--- config.mk ---
export PLATFORM = asap7
export DESIGN_NAME = jk_bank_scheduler
export DESIGN_NICKNAME = d
export VERILOG_FILES = /design/src/rtl/jk_pkg.sv /design/src/rtl/jk_cell.sv /design/src/rtl/jk_bank_scheduler.sv
export SDC_FILE = /design/constraint.sdc
export NUM_CORES = 1
export LEC_CHECK = 0
export ABC_AREA = 1
export BUFFER_PORTS_ARGS = -buffer_cell BUFx4_ASAP7_75t_R
export CORE_MARGIN = 1
export CORE_UTILIZATION = 55
export CORNER = BC
export DETAILED_ROUTE_END_ITERATION = 10
export PLACE_DENSITY = 0.94
export SETUP_SLACK_MARGIN = 40.0
export SLEW_MARGIN = 20
export SYNTH_ARGS = -nofsm -noshare
export SYNTH_HDL_FRONTEND = slang
export SYNTH_HIERARCHICAL = 1
export SYNTH_MINIMUM_KEEP_SIZE = 0
export SYNTH_SLANG_ARGS = --single-unit
--- constraint.sdc ---
# times in ps, capacitances in fF
create_clock -name clk -period 240 [get_ports clk]
set_clock_uncertainty 20 [all_clocks]
set_input_delay 24 -clock clk [delete_from_list [all_inputs] [get_ports clk]]
set_output_delay 24 -clock clk [all_outputs]
set_load 10 [all_outputs]
--- src/rtl/jk_pkg.sv ---
// rtl/jk_pkg.sv - shared op and FSM encodings for the JK bank scheduler
package jk_pkg;
  // Ops are encoded {J,K} so a latched op drives the cells directly.
  localparam logic [1:0] OP_HOLD   = 2'b00;
  localparam logic [1:0] OP_CLEAR  = 2'b01;
  localparam logic [1:0] OP_SET    = 2'b10;
  localparam logic [1:0] OP_TOGGLE = 2'b11;

  localparam logic [1:0] ST_IDLE  = 2'd0;
  localparam logic [1:0] ST_APPLY = 2'd1;
  localparam logic [1:0] ST_DONE  = 2'd2;
endpackage

--- src/rtl/jk_cell.sv ---
// rtl/jk_cell.sv - single JK flip-flop with synchronous active-high reset
module jk_cell
  import jk_pkg::*;
(
  input  logic clk,
  input  logic reset,
  input  logic j,
  input  logic k,
  output logic q
);

  // Reset wins over any J/K drive in the same cycle.
  always_ff @(posedge clk) begin
    if (reset) begin
      q <= 1'b0;
    end else begin
      case ({j, k})
        OP_HOLD:  q <= q;
        OP_CLEAR: q <= 1'b0;
        OP_SET:   q <= 1'b1;
        default:  q <= ~q;
      endcase
    end
  end

endmodule

--- src/rtl/jk_bank_scheduler.sv ---
// rtl/jk_bank_scheduler.sv - round-robin arbiter applying masked JK commands to a flop bank
module jk_bank_scheduler
  import jk_pkg::*;
#(
  parameter int WIDTH = 2,
  parameter int NREQ  = 2,
  localparam int IDW  = (NREQ > 1) ? $clog2(NREQ) : 1
) (
  input  logic                    clk,
  input  logic                    reset,
  input  logic [NREQ-1:0]         req_valid,
  input  logic [2*NREQ-1:0]       req_op,
  input  logic [WIDTH*NREQ-1:0]   req_mask,
  output logic [NREQ-1:0]         req_ready,
  output logic [WIDTH-1:0]        q,
  output logic                    busy,
  output logic                    done,
  output logic [IDW-1:0]          done_id
);

  logic [1:0]       state;
  logic [IDW-1:0]   rr_ptr;
  logic [IDW-1:0]   id_r;
  logic [1:0]       op_r;
  logic [WIDTH-1:0] mask_r;
  logic [WIDTH-1:0] j;
  logic [WIDTH-1:0] k;
  logic [IDW:0]     pick;
  logic [IDW-1:0]   pick_id;
  logic             grant;

  // Returns {found, index}; scanning downward lets the nearest requester at/after ptr win.
  function automatic logic [IDW:0] rr_pick(input logic [NREQ-1:0] valid,
                                           input logic [IDW-1:0]  ptr);
    logic [IDW:0]   res;
    logic [IDW-1:0] idx;
    res = '0;
    for (int n = NREQ - 1; n >= 0; n--) begin
      idx = IDW'((int'(ptr) + n) % NREQ);
      if (valid[idx]) res = {1'b1, idx};
    end
    return res;
  endfunction

  assign pick    = rr_pick(req_valid, rr_ptr);
  assign pick_id = pick[IDW-1:0];
  assign grant   = (state == ST_IDLE) && pick[IDW];

  always_comb begin
    req_ready = '0;
    if (grant) req_ready[pick_id] = 1'b1;
  end

  always_ff @(posedge clk) begin
    if (reset) begin
      state  <= ST_IDLE;
      rr_ptr <= '0;
      id_r   <= '0;
      op_r   <= OP_HOLD;
      mask_r <= '0;
    end else begin
      case (state)
        ST_IDLE: begin
          if (grant) begin
            id_r   <= pick_id;
            op_r   <= req_op[2*pick_id +: 2];
            mask_r <= req_mask[WIDTH*pick_id +: WIDTH];
            state  <= ST_APPLY;
          end
        end
        ST_APPLY: state <= ST_DONE;
        ST_DONE: begin
          rr_ptr <= (id_r == IDW'(NREQ - 1)) ? '0 : id_r + 1'b1;
          state  <= ST_IDLE;
        end
        default: state <= ST_IDLE;
      endcase
    end
  end

  always_comb begin
    j = '0;
    k = '0;
    if (state == ST_APPLY) begin
      j = mask_r & {WIDTH{op_r[1]}};
      k = mask_r & {WIDTH{op_r[0]}};
    end
  end

  for (genvar b = 0; b < WIDTH; b++) begin : g_cell
    jk_cell u_cell (
      .clk   (clk),
      .reset (reset),
      .j     (j[b]),
      .k     (k[b]),
      .q     (q[b])
    );
  end

  assign busy    = (state != ST_IDLE);
  assign done    = (state == ST_DONE);
  assign done_id = id_r;

endmodule

* After elaboration in Yosys (flattened, before gate mapping) *
Cells that the tools add are included.

storage, ports and cells
  bits in registers = 10
  input port bits = 12
  output and inout bits = 7
  logic and storage cells = 49

cells by class
  $add $sub $neg = 2
  order comparisons = 4
  equality and inequality tests = 7
  shift operators = 2
  multiplexer cells = 16
  bitwise logic cells = 4
  reduce and logical (&&, ||, !) cells = 7

operator list
  operator                                                                count
  2-bit two-way mux                                                       6
  4-bit by 3-bit indexed part select with 2-bit output                    2
  2-bit by 1-bit equality test with 1-bit output (second input constant)  3
  2-bit equality test (second input constant)                             3
  2-bit zero test                                                         3
  1-bit by 2-bit < comparator with 1-bit output (second input constant)   3
  1-bit two-way mux                                                       6
  1-bit one-hot mux with 3 select lines                                   2
  2-bit bitwise AND                                                       2
  2-bit one-hot mux with 2 select lines                                   1
  1-bit adder (second input constant)                                     2
  1-bit logical AND                                                       2
  2-bit != test (second input constant)                                   1
  1-bit NOT                                                               2
  2-bit AND reduction                                                     1
  2-bit nonzero test                                                      1
  1-bit demux with 1-bit select                                           1
  1-bit greater-or-equal comparator (second input constant)               1

* Longest topological paths before layout *
Gate-level depths: netlist of run 1.

  depth in word-level cells = 10
  mapped depth = 6
  depth with buffers taken out = 6

* Cells and area by module *
The synthesis of run 1 kept the hierarchy.

by module, submodules not included
  module             times used  cells each  area an instance (sq um)  sequential area each (sq um)
  jk_bank_scheduler  1           64          7.173                     2.333
  jk_cell            2           7           0.875                     0.292

* Worst setup path after synthesis of run 1 *
OpenSTA, ideal clock, no wires.

  path kind = register to output
  start = reg state[1]
  end = out req_ready[1]
  arrival = 160.9 ps
  data required time = 196.0 ps
  slack = 35.1 ps
  stages on the path, launching flop included = 5
  path buffers = 0
  path through = DFFHQNx1 NAND2x2 AOI21x1 NAND2x1 INVx1

on the way
  word-level cells in the longest chain between the ends = 3

ends and longest elaborated chain
  element                 RTL line                 text
  from (decl)             jk_bank_scheduler.sv:21  logic [1:0] state;
  from (signal assigned)  jk_bank_scheduler.sv:56  state <= ST_IDLE;
  from (signal assigned)  jk_bank_scheduler.sv:68  state <= ST_APPLY;
  from (signal assigned)  jk_bank_scheduler.sv:71  ST_APPLY: state <= ST_DONE;
  2-bit zero test         jk_bank_scheduler.sv:47  assign grant = (state == ST_IDLE) && pick[IDW];
  1-bit logical AND       jk_bank_scheduler.sv:47
  2-bit two-way mux       jk_bank_scheduler.sv:51  if (grant) req_ready[pick_id] = 1'b1;
  to (decl)               jk_bank_scheduler.sv:14  output logic [NREQ-1:0] req_ready,

Every way passes these cells.

* Final worst setup path of run 1 *
Same ends and word-level chain as after synthesis.

==> impl_metrics.py, run 1 <==
metrics = {
    "floorplanning": {
        "die_h_um": 6.027,
        "core_area_sq_um": 15.10,
        "io_pins": 19,
        "die_w_um": 6.027,
        "dieArea_sq_um": 36.32,
        "start_util": 0.5907,
        "rows": 14,
    },
    "synthesis": {
        "synth_common_cells": "INVx1, DFFHQNx1, AOI21x1, AND3x1, NAND2x1",
        "synth_most_common_cell": "INVx1",
        "synth.net_count": 90,
        "synth_area_sq_um": 8.923,
        "synth_warnings": 34,
        "synth.area.top_cells": "DFFHQNx1, AOI21x1, INVx1",
        "synth.avg_cell_area_sq_um": 0.1144,
        "synth_area_leader_cell": "DFFHQNx1",
        "ys_seq_area_frac": 0.3268,
        "synthArstFlopShare": 0,
        "synth_top_area_share": 0.3268,
        "ys_types": 16,
        "ys_ff_latch": 10,
        "postSynth.topFlopCell": "DFFHQNx1",
        "syn-instance-count": 78,
    },
    "route": {
        "drtIter0Drc": 11,
        "routedWlPerCell_um": 1.391,
        "drc": 0,
        "highest_layer": "M5",
        "dr_wl_m3_um": 101,
        "ant_nets": 0,
        "num_vias": 739,
        "routed_wl_um": 192,
        "wl_m4_um": 17,
        "wl_m2_um": 61,
        "first_pass_iters": 2,
        "vias_per_cell": 5.355,
    },
    "sta": {
        "timing_hold_violations_final": 0,
        "drv_slew": 0,
        "max-slew-margin-rel": 0.8845,
        "setup_tns_ps": 0,
        "setup_viol": 0,
        "fin_crit_sh": 0.8116,
        "grt_setup_unrepaired": "no",
        "fin_crit_ps": 194.8,
        "max_freq_mhz": 5134,
        "tightest_slew_ps": 36.95,
        "hold_ws_ps": 3.973,
    },
    "clocking": {
        "clockBufferDepth": 2,
        "cts_tree": "built",
        "clk_latency_ps": 30,
        "cts_num_sinks": 10,
        "cts-root-buf": "BUFx2",
        "cts.htree.levels": 1,
        "cts_made_buffers": 3,
        "clkSlewWorstSetupHoldPaths_ps": 15,
    },
    "placed_design": {
        "dp.cells": 123,
        "hpwl_um": 126.8,
        "place_congestion": 0.5033,
        "numPortBuffers": 18,
    },
    "worst_setup_path": {
        "crit_path_start_kind": "register",
        "crit_family": "flip-flops",
        "path_max_fanout": 3,
        "r2r-start": "state[0]$_SDFFE_PP0P_",
        "crit_buf_inv": 2,
        "crit_type": "register to primary output",
        "crit_path_max_incr_delay_ps": 47,
        "crit_path_end_kind": "primary output",
        "critPathSlowestCell": "DFFHQNx2",
        "required_ps": 196,
        "startpoint": "state[1]$_SDFFE_PP0P_",
        "cp.arrival_ps": 151,
        "cp_cell_sequence": "NAND2x2, AOI21x1, NAND2x1, INVx2, BUFx6f",
    },
    "layout": {
        "fin_cells": 138,
        "drive_gt1_frac": 0.4636,
        "fillers": 55,
        "final_nets": 123,
        "n_antenna_cell": 0,
        "syn_to_final_growth_pct": 45.26,
    },
    "status": {
        "outcome": "finished, final reports clean",
    },
    "global_route": {
        "grt_pass1_wl_um": 303,
        "grt_usage": 0.07192,
        "grt.overflow.total": 0,
        "grt_pass1_vias": 700,
        "grt_max_degree": 8,
    },
    "hold_path": {
        "hp-start": "req_op[3]",
        "hold_class": "input port to register",
    },
    "power_and_ir_drop": {
        "p_per_area_nw_per_um2": 14560,
        "p_leak_uw": 0.007894,
        "power.total_uw": 188.8,
        "irDropWorstVdd_mv": 3.626,
    },
    "run": {
        "maxCapViolations": 0,
    },
}
[worst min-delay path: cells and delay by family]
family                 cells  cell delay, ps
AOI/OAI and AO/OA          1               7
buffers and inverters      1              15
and+or+nand+nor            2              19
[cells in the final DEF, fill, tap and decap left out]
master and instances:
BUFx3 7, NAND2x1 6, DFFHQNx2 2, DFFHQNx1 8, OAI21x1 6, AND2x2 3
AND3x1 7, BUFx4f 2, BUFx2 7, INVx5 1, NAND2x2 2, AOI211x1 2
OA21x2 1, AOI21x1 9, BUFx4 16, NOR2x1 3, INVx1 18, INVx2 2
NOR2x2 5, INVx4 2, BUFx6f 1
[timing repair]
action,in CTS,in global routing
resized for setup,4,2
endpoints found under the setup margin,2,2
endpoints found under the hold margin,6,1
setup buffers,6,1
pin swaps,3,1
hold buffers,3,1
[report_power, final]
part	leakage [uW]	switching [uW]	internal, uW	total, uW
Combinational	0.00596	39.7	27.4	67.1
Sequential	0.00171	2.63	69.3	71.9
Clock	0.000217	23.1	26.7	49.8
[logic make-up after synthesis]
kind of cell / after synthesis / share of synthesized area
compound gates: 18 / 0.2467
buf+inv: 24 / 0.1389
simple gates: 26 / 0.2876
flops: 10 / 0.3268
[flip-flops by register name (all words and copies together) (netlist names)]
name             count
g_cell.u_cell/q      2
mask_r               2
op_r                 2
state                2
done_id              1
rr_ptr               1
[final timing paths]
| path | to | slack (ps) | cells past startpoint |
|---|---|---|---|
| worst max-delay path | req_ready[1] | 45 | 5 |
| worst min-delay path | op_r[1]$_SDFFE_PP0P_ | 4 | 4 |
| worst max register to register | mask_r[1]$_SDFFE_PP0P_ | 80 | 6 |
| worst min register to register | op_r[1]$_SDFFE_PP0P_ | 29 | 3 |
[through the flow]
stage	utilization	setup WS (ps)	cell area [sq um]
6_report	0.8581	45.22	12.96
5_1_grt	0.8581	40.18	12.96
4_1_cts	0.8446	41.92	12.76
3_5_place_dp	0.7664	49.86	11.58
3_3_place_gp	0.7664	52.55	11.58
2_1_floorplan	-	44.63	8.996
[routing by layer]
metal | global-route usage | up-vias
M1 | - | 300
M2 | 0.1234 | 393
M3 | 0.1490 | 37
M4 | 0.03341 | 9
M5 | 0.04663 | 0
M6 | 0 | 0
M7 | 0 | -
[area by class of cell]
| class | instances | area [sq um] | share of cell area |
|---|---|---|---|
| Inverter | 23 | 1.181 | 0.09111 |
| Sequential cell | 10 | 2.945 | 0.2272 |
| Multi-Input combinational cell | 44 | 4.884 | 0.3768 |
| Clock buffer | 4 | 0.3353 | 0.02587 |
| Tap cell | 28 | 0.8165 | 0.06299 |
| Timing Repair Buffer | 29 | 2.799 | 0.2160 |
No activity file was read; power rests on OpenSTA's default activity.
==> inputs of run 2 (changes only) <==
CORE_UTILIZATION = 51   (was 55)
PLACE_DENSITY = 0.88   (was 0.94)
clock period = 185 ps   (was 240 ps; I/O delays follow)
==> run 2 against run 1 <==
The run now ends with negative setup slack unresolved. Register-to-register slack lost 64 ps. Clock power grew 31%. Sequential cell count stayed put. Worst hold slack got worse by 3.7 ps. Cell count increased by 7.2%. Critical path depth is the same.
==> impl_metrics.py, run 2 (synthesis results as in run 1) <==
metrics = {
    "layout": {
        "layout_commonest_cell": "INVx1",
        "fin_cells": 148,
        "mostFrequentLayoutCells": "INVx1, BUFx4, DFFHQNx1, BUFx3, AOI21x1",
        "fillers": 65,
        "n_antenna_cell": 0,
        "drive_gt1_frac": 0.5254,
        "final_nets": 131,
        "post-route-util": 0.8904,
        "syn_to_final_growth_pct": 65.85,
    },
    "route": {
        "drc": 0,
        "first_pass_iters": 2,
        "vias_per_cell": 4.919,
        "routed_wl_um": 189,
        "routedWlPerCell_um": 1.277,
        "ant_nets": 0,
        "num_vias": 728,
        "drtIter0Drc": 7,
    },
    "worst_setup_path": {
        "cp_cell_sequence": "NAND2x2, AOI21x1, NAND2x1, INVx3, BUFx6f",
        "crit_type": "register to primary output",
        "required_ps": 147,
        "crit_path_start_kind": "register",
        "crit_path_end_kind": "primary output",
        "critPathSlowestCell": "DFFHQNx1",
        "cp.arrival_ps": 148,
        "crit_path_max_incr_delay_ps": 45,
        "path_max_fanout": 3,
    },
    "sta": {
        "timing_hold_violations_final": 0,
        "tightest_slew_ps": 36.78,
        "fin_crit_ps": 187.0,
        "max_freq_mhz": 5349,
        "drv_slew": 0,
        "setup_slack_ps": -1.956,
        "setup_viol": 1,
        "max-slew-margin-rel": 0.8851,
        "grt_setup_unrepaired": "yes",
        "fin_crit_sh": 1.011,
    },
    "power_and_ir_drop": {
        "irDropWorstVdd_mv": 4.732,
        "seq_power_share": 0.350,
        "p_per_area_nw_per_um2": 17920,
        "comb_power_share": 0.405,
        "switchingPower_uw": 90.72,
        "p_leak_uw": 0.01003,
        "swShare": 0.3420,
        "power_frac_clock": 0.245,
        "intPower_uw": 174.5,
    },
    "clocking": {
        "clkSlewWorstSetupHoldPaths_ps": 15,
        "cts_tree": "built",
        "cts_num_sinks": 10,
        "cts_made_buffers": 3,
        "cts.htree.levels": 1,
        "cts-root-buf": "BUFx2",
        "clk_latency_ps": 30,
        "clockBufferDepth": 2,
    },
    "run": {
        "maxCapViolations": 0,
    },
    "placed_design": {
        "hpwl_um": 132.3,
        "dp.cells": 128,
        "numPortBuffers": 18,
        "place_congestion": 0.4809,
    },
    "floorplanning": {
        "start_util": 0.5369,
        "die_h_um": 6.182,
        "rows": 15,
        "io_pins": 19,
        "dieArea_sq_um": 38.22,
        "die_w_um": 6.182,
        "core_area_sq_um": 16.62,
    },
    "global_route": {
        "grt_pass1_vias": 757,
        "grt_max_degree": 7,
        "grt_usage": 0.07032,
        "grt_pass1_wl_um": 318,
        "grt.overflow.total": 0,
    },
    "hold_path": {
        "hold_class": "input port to register",
    },
    "status": {
        "outcome": "finished, violations left",
        "violations": "negative setup slack",
    },
}
[run 2: worst max-delay path, delay by kind of cell (launching register included)]
family,cells,cell delay [ps]
and+or+nand+nor,2,34
DFF,1,45
buffers and inverters,2,22
AOI/OAI and AO/OA,1,17
[run 2: what timing repair did]
| item | CTS | global route |
|---|---|---|
| hold endpoints to repair | 8 | 0 |
| pin swaps | 7 | 4 |
| gates resized for setup | 20 | 6 |
| setup buffers | 6 | 5 |
| endpoints found under the setup margin | 15 | 15 |
| hold buffers | 5 | 0 |
[run 2: power groups by stage]
stage | Sequential (uW) | Clock, uW | Combinational [uW]
floorplan | 95.6 | 0 | 56.7
global placement | 95.5 | 0 | 78.7
detailed placement | 95.7 | 0 | 79.5
CTS | 92.7 | 64.6 | 101
global route | 92.9 | 68.4 | 111
finish | 92.8 | 65.0 | 107
[run 2: cell type report]
class / instances / area, sq um / area share
Multi-Input combinational cell: 44 / 5.351 / 0.3616
Clock buffer: 4 / 0.3353 / 0.02266
Tap cell: 30 / 0.8748 / 0.05911
Inverter: 23 / 1.210 / 0.08177
Timing Repair Buffer: 37 / 4.112 / 0.2778
Sequential cell: 10 / 2.916 / 0.1970
[run 2: per-layer routing]
metal,vias up,global-route usage,routed length [um],share of wire
M7,-,0,0,0
M6,0,0,0,0
M5,0,0.03361,9,0.048
M4,11,0.02693,14,0.074
M3,30,0.1472,99,0.52
M2,371,0.1356,64,0.34
M1,316,-,-,-
[run 2: path summary, 6_finish.rpt]
kind | from | endpoint | slack [ps] | cells past startpoint
setup / recovery | state[0]$_SDFFE_PP0P_ | req_ready[1] | -2 | 5
hold / removal | req_mask[1] | mask_r[1]$_SDFFE_PP0P_ | 0.3 | 5
setup reg to reg | state[1]$_SDFFE_PP0P_ | op_r[1]$_SDFFE_PP0P_ | 16 | 7
hold reg to reg | op_r[0]$_SDFFE_PP0P_ | op_r[0]$_SDFFE_PP0P_ | 31 | 3
[run 2: stage by stage]
step	cell area [sq um]	setup TNS, ps	total power, uW	hold slack (ps)	setup WS (ps)
detailed placement	12.03	0	175.2	16.11	14.16
global route	14.80	-7.432	272.3	0.7700	-6.790
global placement	12.03	0	174.2	15.53	15.41
floorplan	9.127	-6.417	152.3	2.978	-3.587
finish	14.80	-1.956	265.2	0.2857	-1.956
CTS	14.11	-2.111	258.0	0.4571	-2.111
==> inputs of run 3 (changes only) <==
CELL_PAD_IN_SITES_DETAIL_PLACEMENT = 1   (was default)
CELL_PAD_IN_SITES_GLOBAL_PLACEMENT = 1   (was default)
CORE_UTILIZATION = 38   (was 51)
==> run 3 against run 2 <==
The run still ends with negative setup slack unresolved. Sequential share of layout area shrank 0.30 points. Critical path depth unchanged. Die area grew 23%. Setup slack worse by 3.8 ps. Via count increased by 9.5%. Sequential power is 0.6% higher. Clock power decreased by 24%.
==> impl_metrics.py, run 3 (synthesis results as in run 1) <==
metrics = {
    "status": {
        "outcome": "finished, violations left",
        "violations": "negative setup slack",
    },
    "floorplanning": {
        "io_pins": 19,
        "die_h_um": 6.845,
        "core_area_sq_um": 22.06,
        "die_w_um": 6.845,
        "dieArea_sq_um": 46.85,
        "rows": 17,
        "start_util": 0.4045,
    },
    "power_and_ir_drop": {
        "comb_power_share": 0.450,
        "power.total_uw": 259.4,
        "intPower_uw": 166.6,
        "power_frac_clock": 0.190,
        "swShare": 0.3578,
        "p_leak_uw": 0.01041,
        "switchingPower_uw": 92.80,
        "p_per_area_nw_per_um2": 17170,
        "irDropWorstVdd_mv": 6.101,
        "seq_power_share": 0.360,
    },
    "route": {
        "first_pass_iters": 2,
        "num_vias": 797,
        "routed_wl_um": 262,
        "routedWlPerCell_um": 1.690,
        "ant_nets": 0,
        "drtIter0Drc": 2,
        "vias_per_cell": 5.142,
        "drc": 0,
    },
    "layout": {
        "mostFrequentLayoutCells": "INVx1, BUFx3, BUFx4",
        "fin_cells": 155,
        "final_nets": 135,
        "fillers": 187,
        "stdcell_area_sq_um": 15.10,
        "syn_to_final_growth_pct": 69.28,
        "layout_commonest_cell": "INVx1",
        "drive_gt1_frac": 0.5620,
        "n_antenna_cell": 0,
    },
    "clocking": {
        "clkSlewWorstSetupHoldPaths_ps": 15,
        "clk_latency_ps": 29,
        "cts_num_sinks": 10,
        "clockBufferDepth": 2,
        "cts-root-buf": "BUFx2",
        "cts_made_buffers": 3,
        "cts_tree": "built",
        "cts.htree.levels": 1,
    },
    "placed_design": {
        "place_congestion": 0.4696,
        "hpwl_um": 154.5,
        "numPortBuffers": 18,
        "dp.cells": 132,
        "placed_area_sq_um": 12.15,
    },
    "sta": {
        "timing_hold_violations_final": 0,
        "grt_setup_unrepaired": "yes",
        "setup_viol": 2,
        "max-slew-margin-rel": 0.8914,
        "max_freq_mhz": 5243,
        "hold_ws_ps": 2.642,
        "tightest_slew_ps": 34.75,
        "fin_crit_ps": 190.7,
        "drv_slew": 0,
        "setup_slack_ps": -5.725,
        "fin_crit_sh": 1.031,
        "setup_tns_ps": -11.38,
    },
    "global_route": {
        "grt_usage": 0.06213,
        "grt_pass1_wl_um": 371,
        "grt_pass1_vias": 803,
        "grt.overflow.total": 0,
        "grt_max_degree": 7,
    },
    "worst_setup_path": {
        "crit_type": "register to primary output",
        "path_max_fanout": 3,
        "cp.arrival_ps": 152,
        "required_ps": 147,
        "crit_path_end_kind": "primary output",
        "crit_path_start_kind": "register",
    },
    "hold_path": {
        "hold_class": "input port to register",
    },
    "run": {
        "maxCapViolations": 0,
    },
}
## run 3: changes by cell type in the layout (fill, tap and decap cells not counted), sizes merged
| cell | delta |
|---|---|
| BUF | +3 |
## run 3: worst paths after layout
path,start,to,slack [ps],depth (start not counted)
max reg2reg,state[1]$_SDFFE_PP0P_,op_r[0]$_SDFFE_PP0P_,5,8
max,rr_ptr$_SDFFE_PP0P_,req_ready[1],-6,5
min,req_valid[1],mask_r[1]$_SDFFE_PP0P_,3,4
min reg2reg,done_id$_SDFFE_PP0P_,done_id$_SDFFE_PP0P_,30,3
## run 3: repair_timing
| action | in CTS | in global routing |
|---|---|---|
| setup buffers | 8 | 8 |
| hold endpoints to repair | 8 | 0 |
| hold buffers | 4 | 0 |
| gates resized for setup | 25 | 4 |
| pin swaps | 9 | 3 |
| setup endpoints to repair | 15 | 15 |
## run 3: worst max-delay path, cell delays in order (launching register included)
cell and delay [ps]:
DFFHQNx2 47, NAND2x1 15, AND2x2 22, NAND2x1 13, INVx3 7, BUFx6f 15
## run 3: routing by layer
layer,vias to the layer above,global-route usage,wire [um]
M7,-,0,0
M6,0,0,0
M5,0,0.02452,5
M4,8,0.01801,18
M3,45,0.1415,152
M2,421,0.1148,86
M1,323,-,-
## run 3: final cells by class
class,instances,area (sq um),share of cell area
clock buffers,3,0.2187,0.01448
inverters,23,1.239,0.08205
multi-input cells,44,5.293,0.3504
flip-flops and latches,10,2.931,0.1940
well taps,34,0.9914,0.06564
repair buffers,41,4.432,0.2934
## run 3: metrics by stage
stage / setup WS [ps] / utilization
after floorplan: -3.587 / -
after global placement: 14.89 / 0.5506
after detailed placement: 12.18 / 0.5506
after CTS: -7.260 / 0.6471
after global routing: -9.449 / 0.6847
final: -5.725 / 0.6847
## run 3: power groups by stage
stage / combinational [uW] / clock (uW) / sequential [uW]
4_1_cts: 105 / 48.4 / 93.3
5_1_grt: 120 / 52.3 / 93.6
6_report: 117 / 49.3 / 93.4
2_1_floorplan: 56.7 / 0 / 95.6
3_5_place_dp: 80.0 / 0 / 95.7
3_3_place_gp: 79.1 / 0 / 95.5
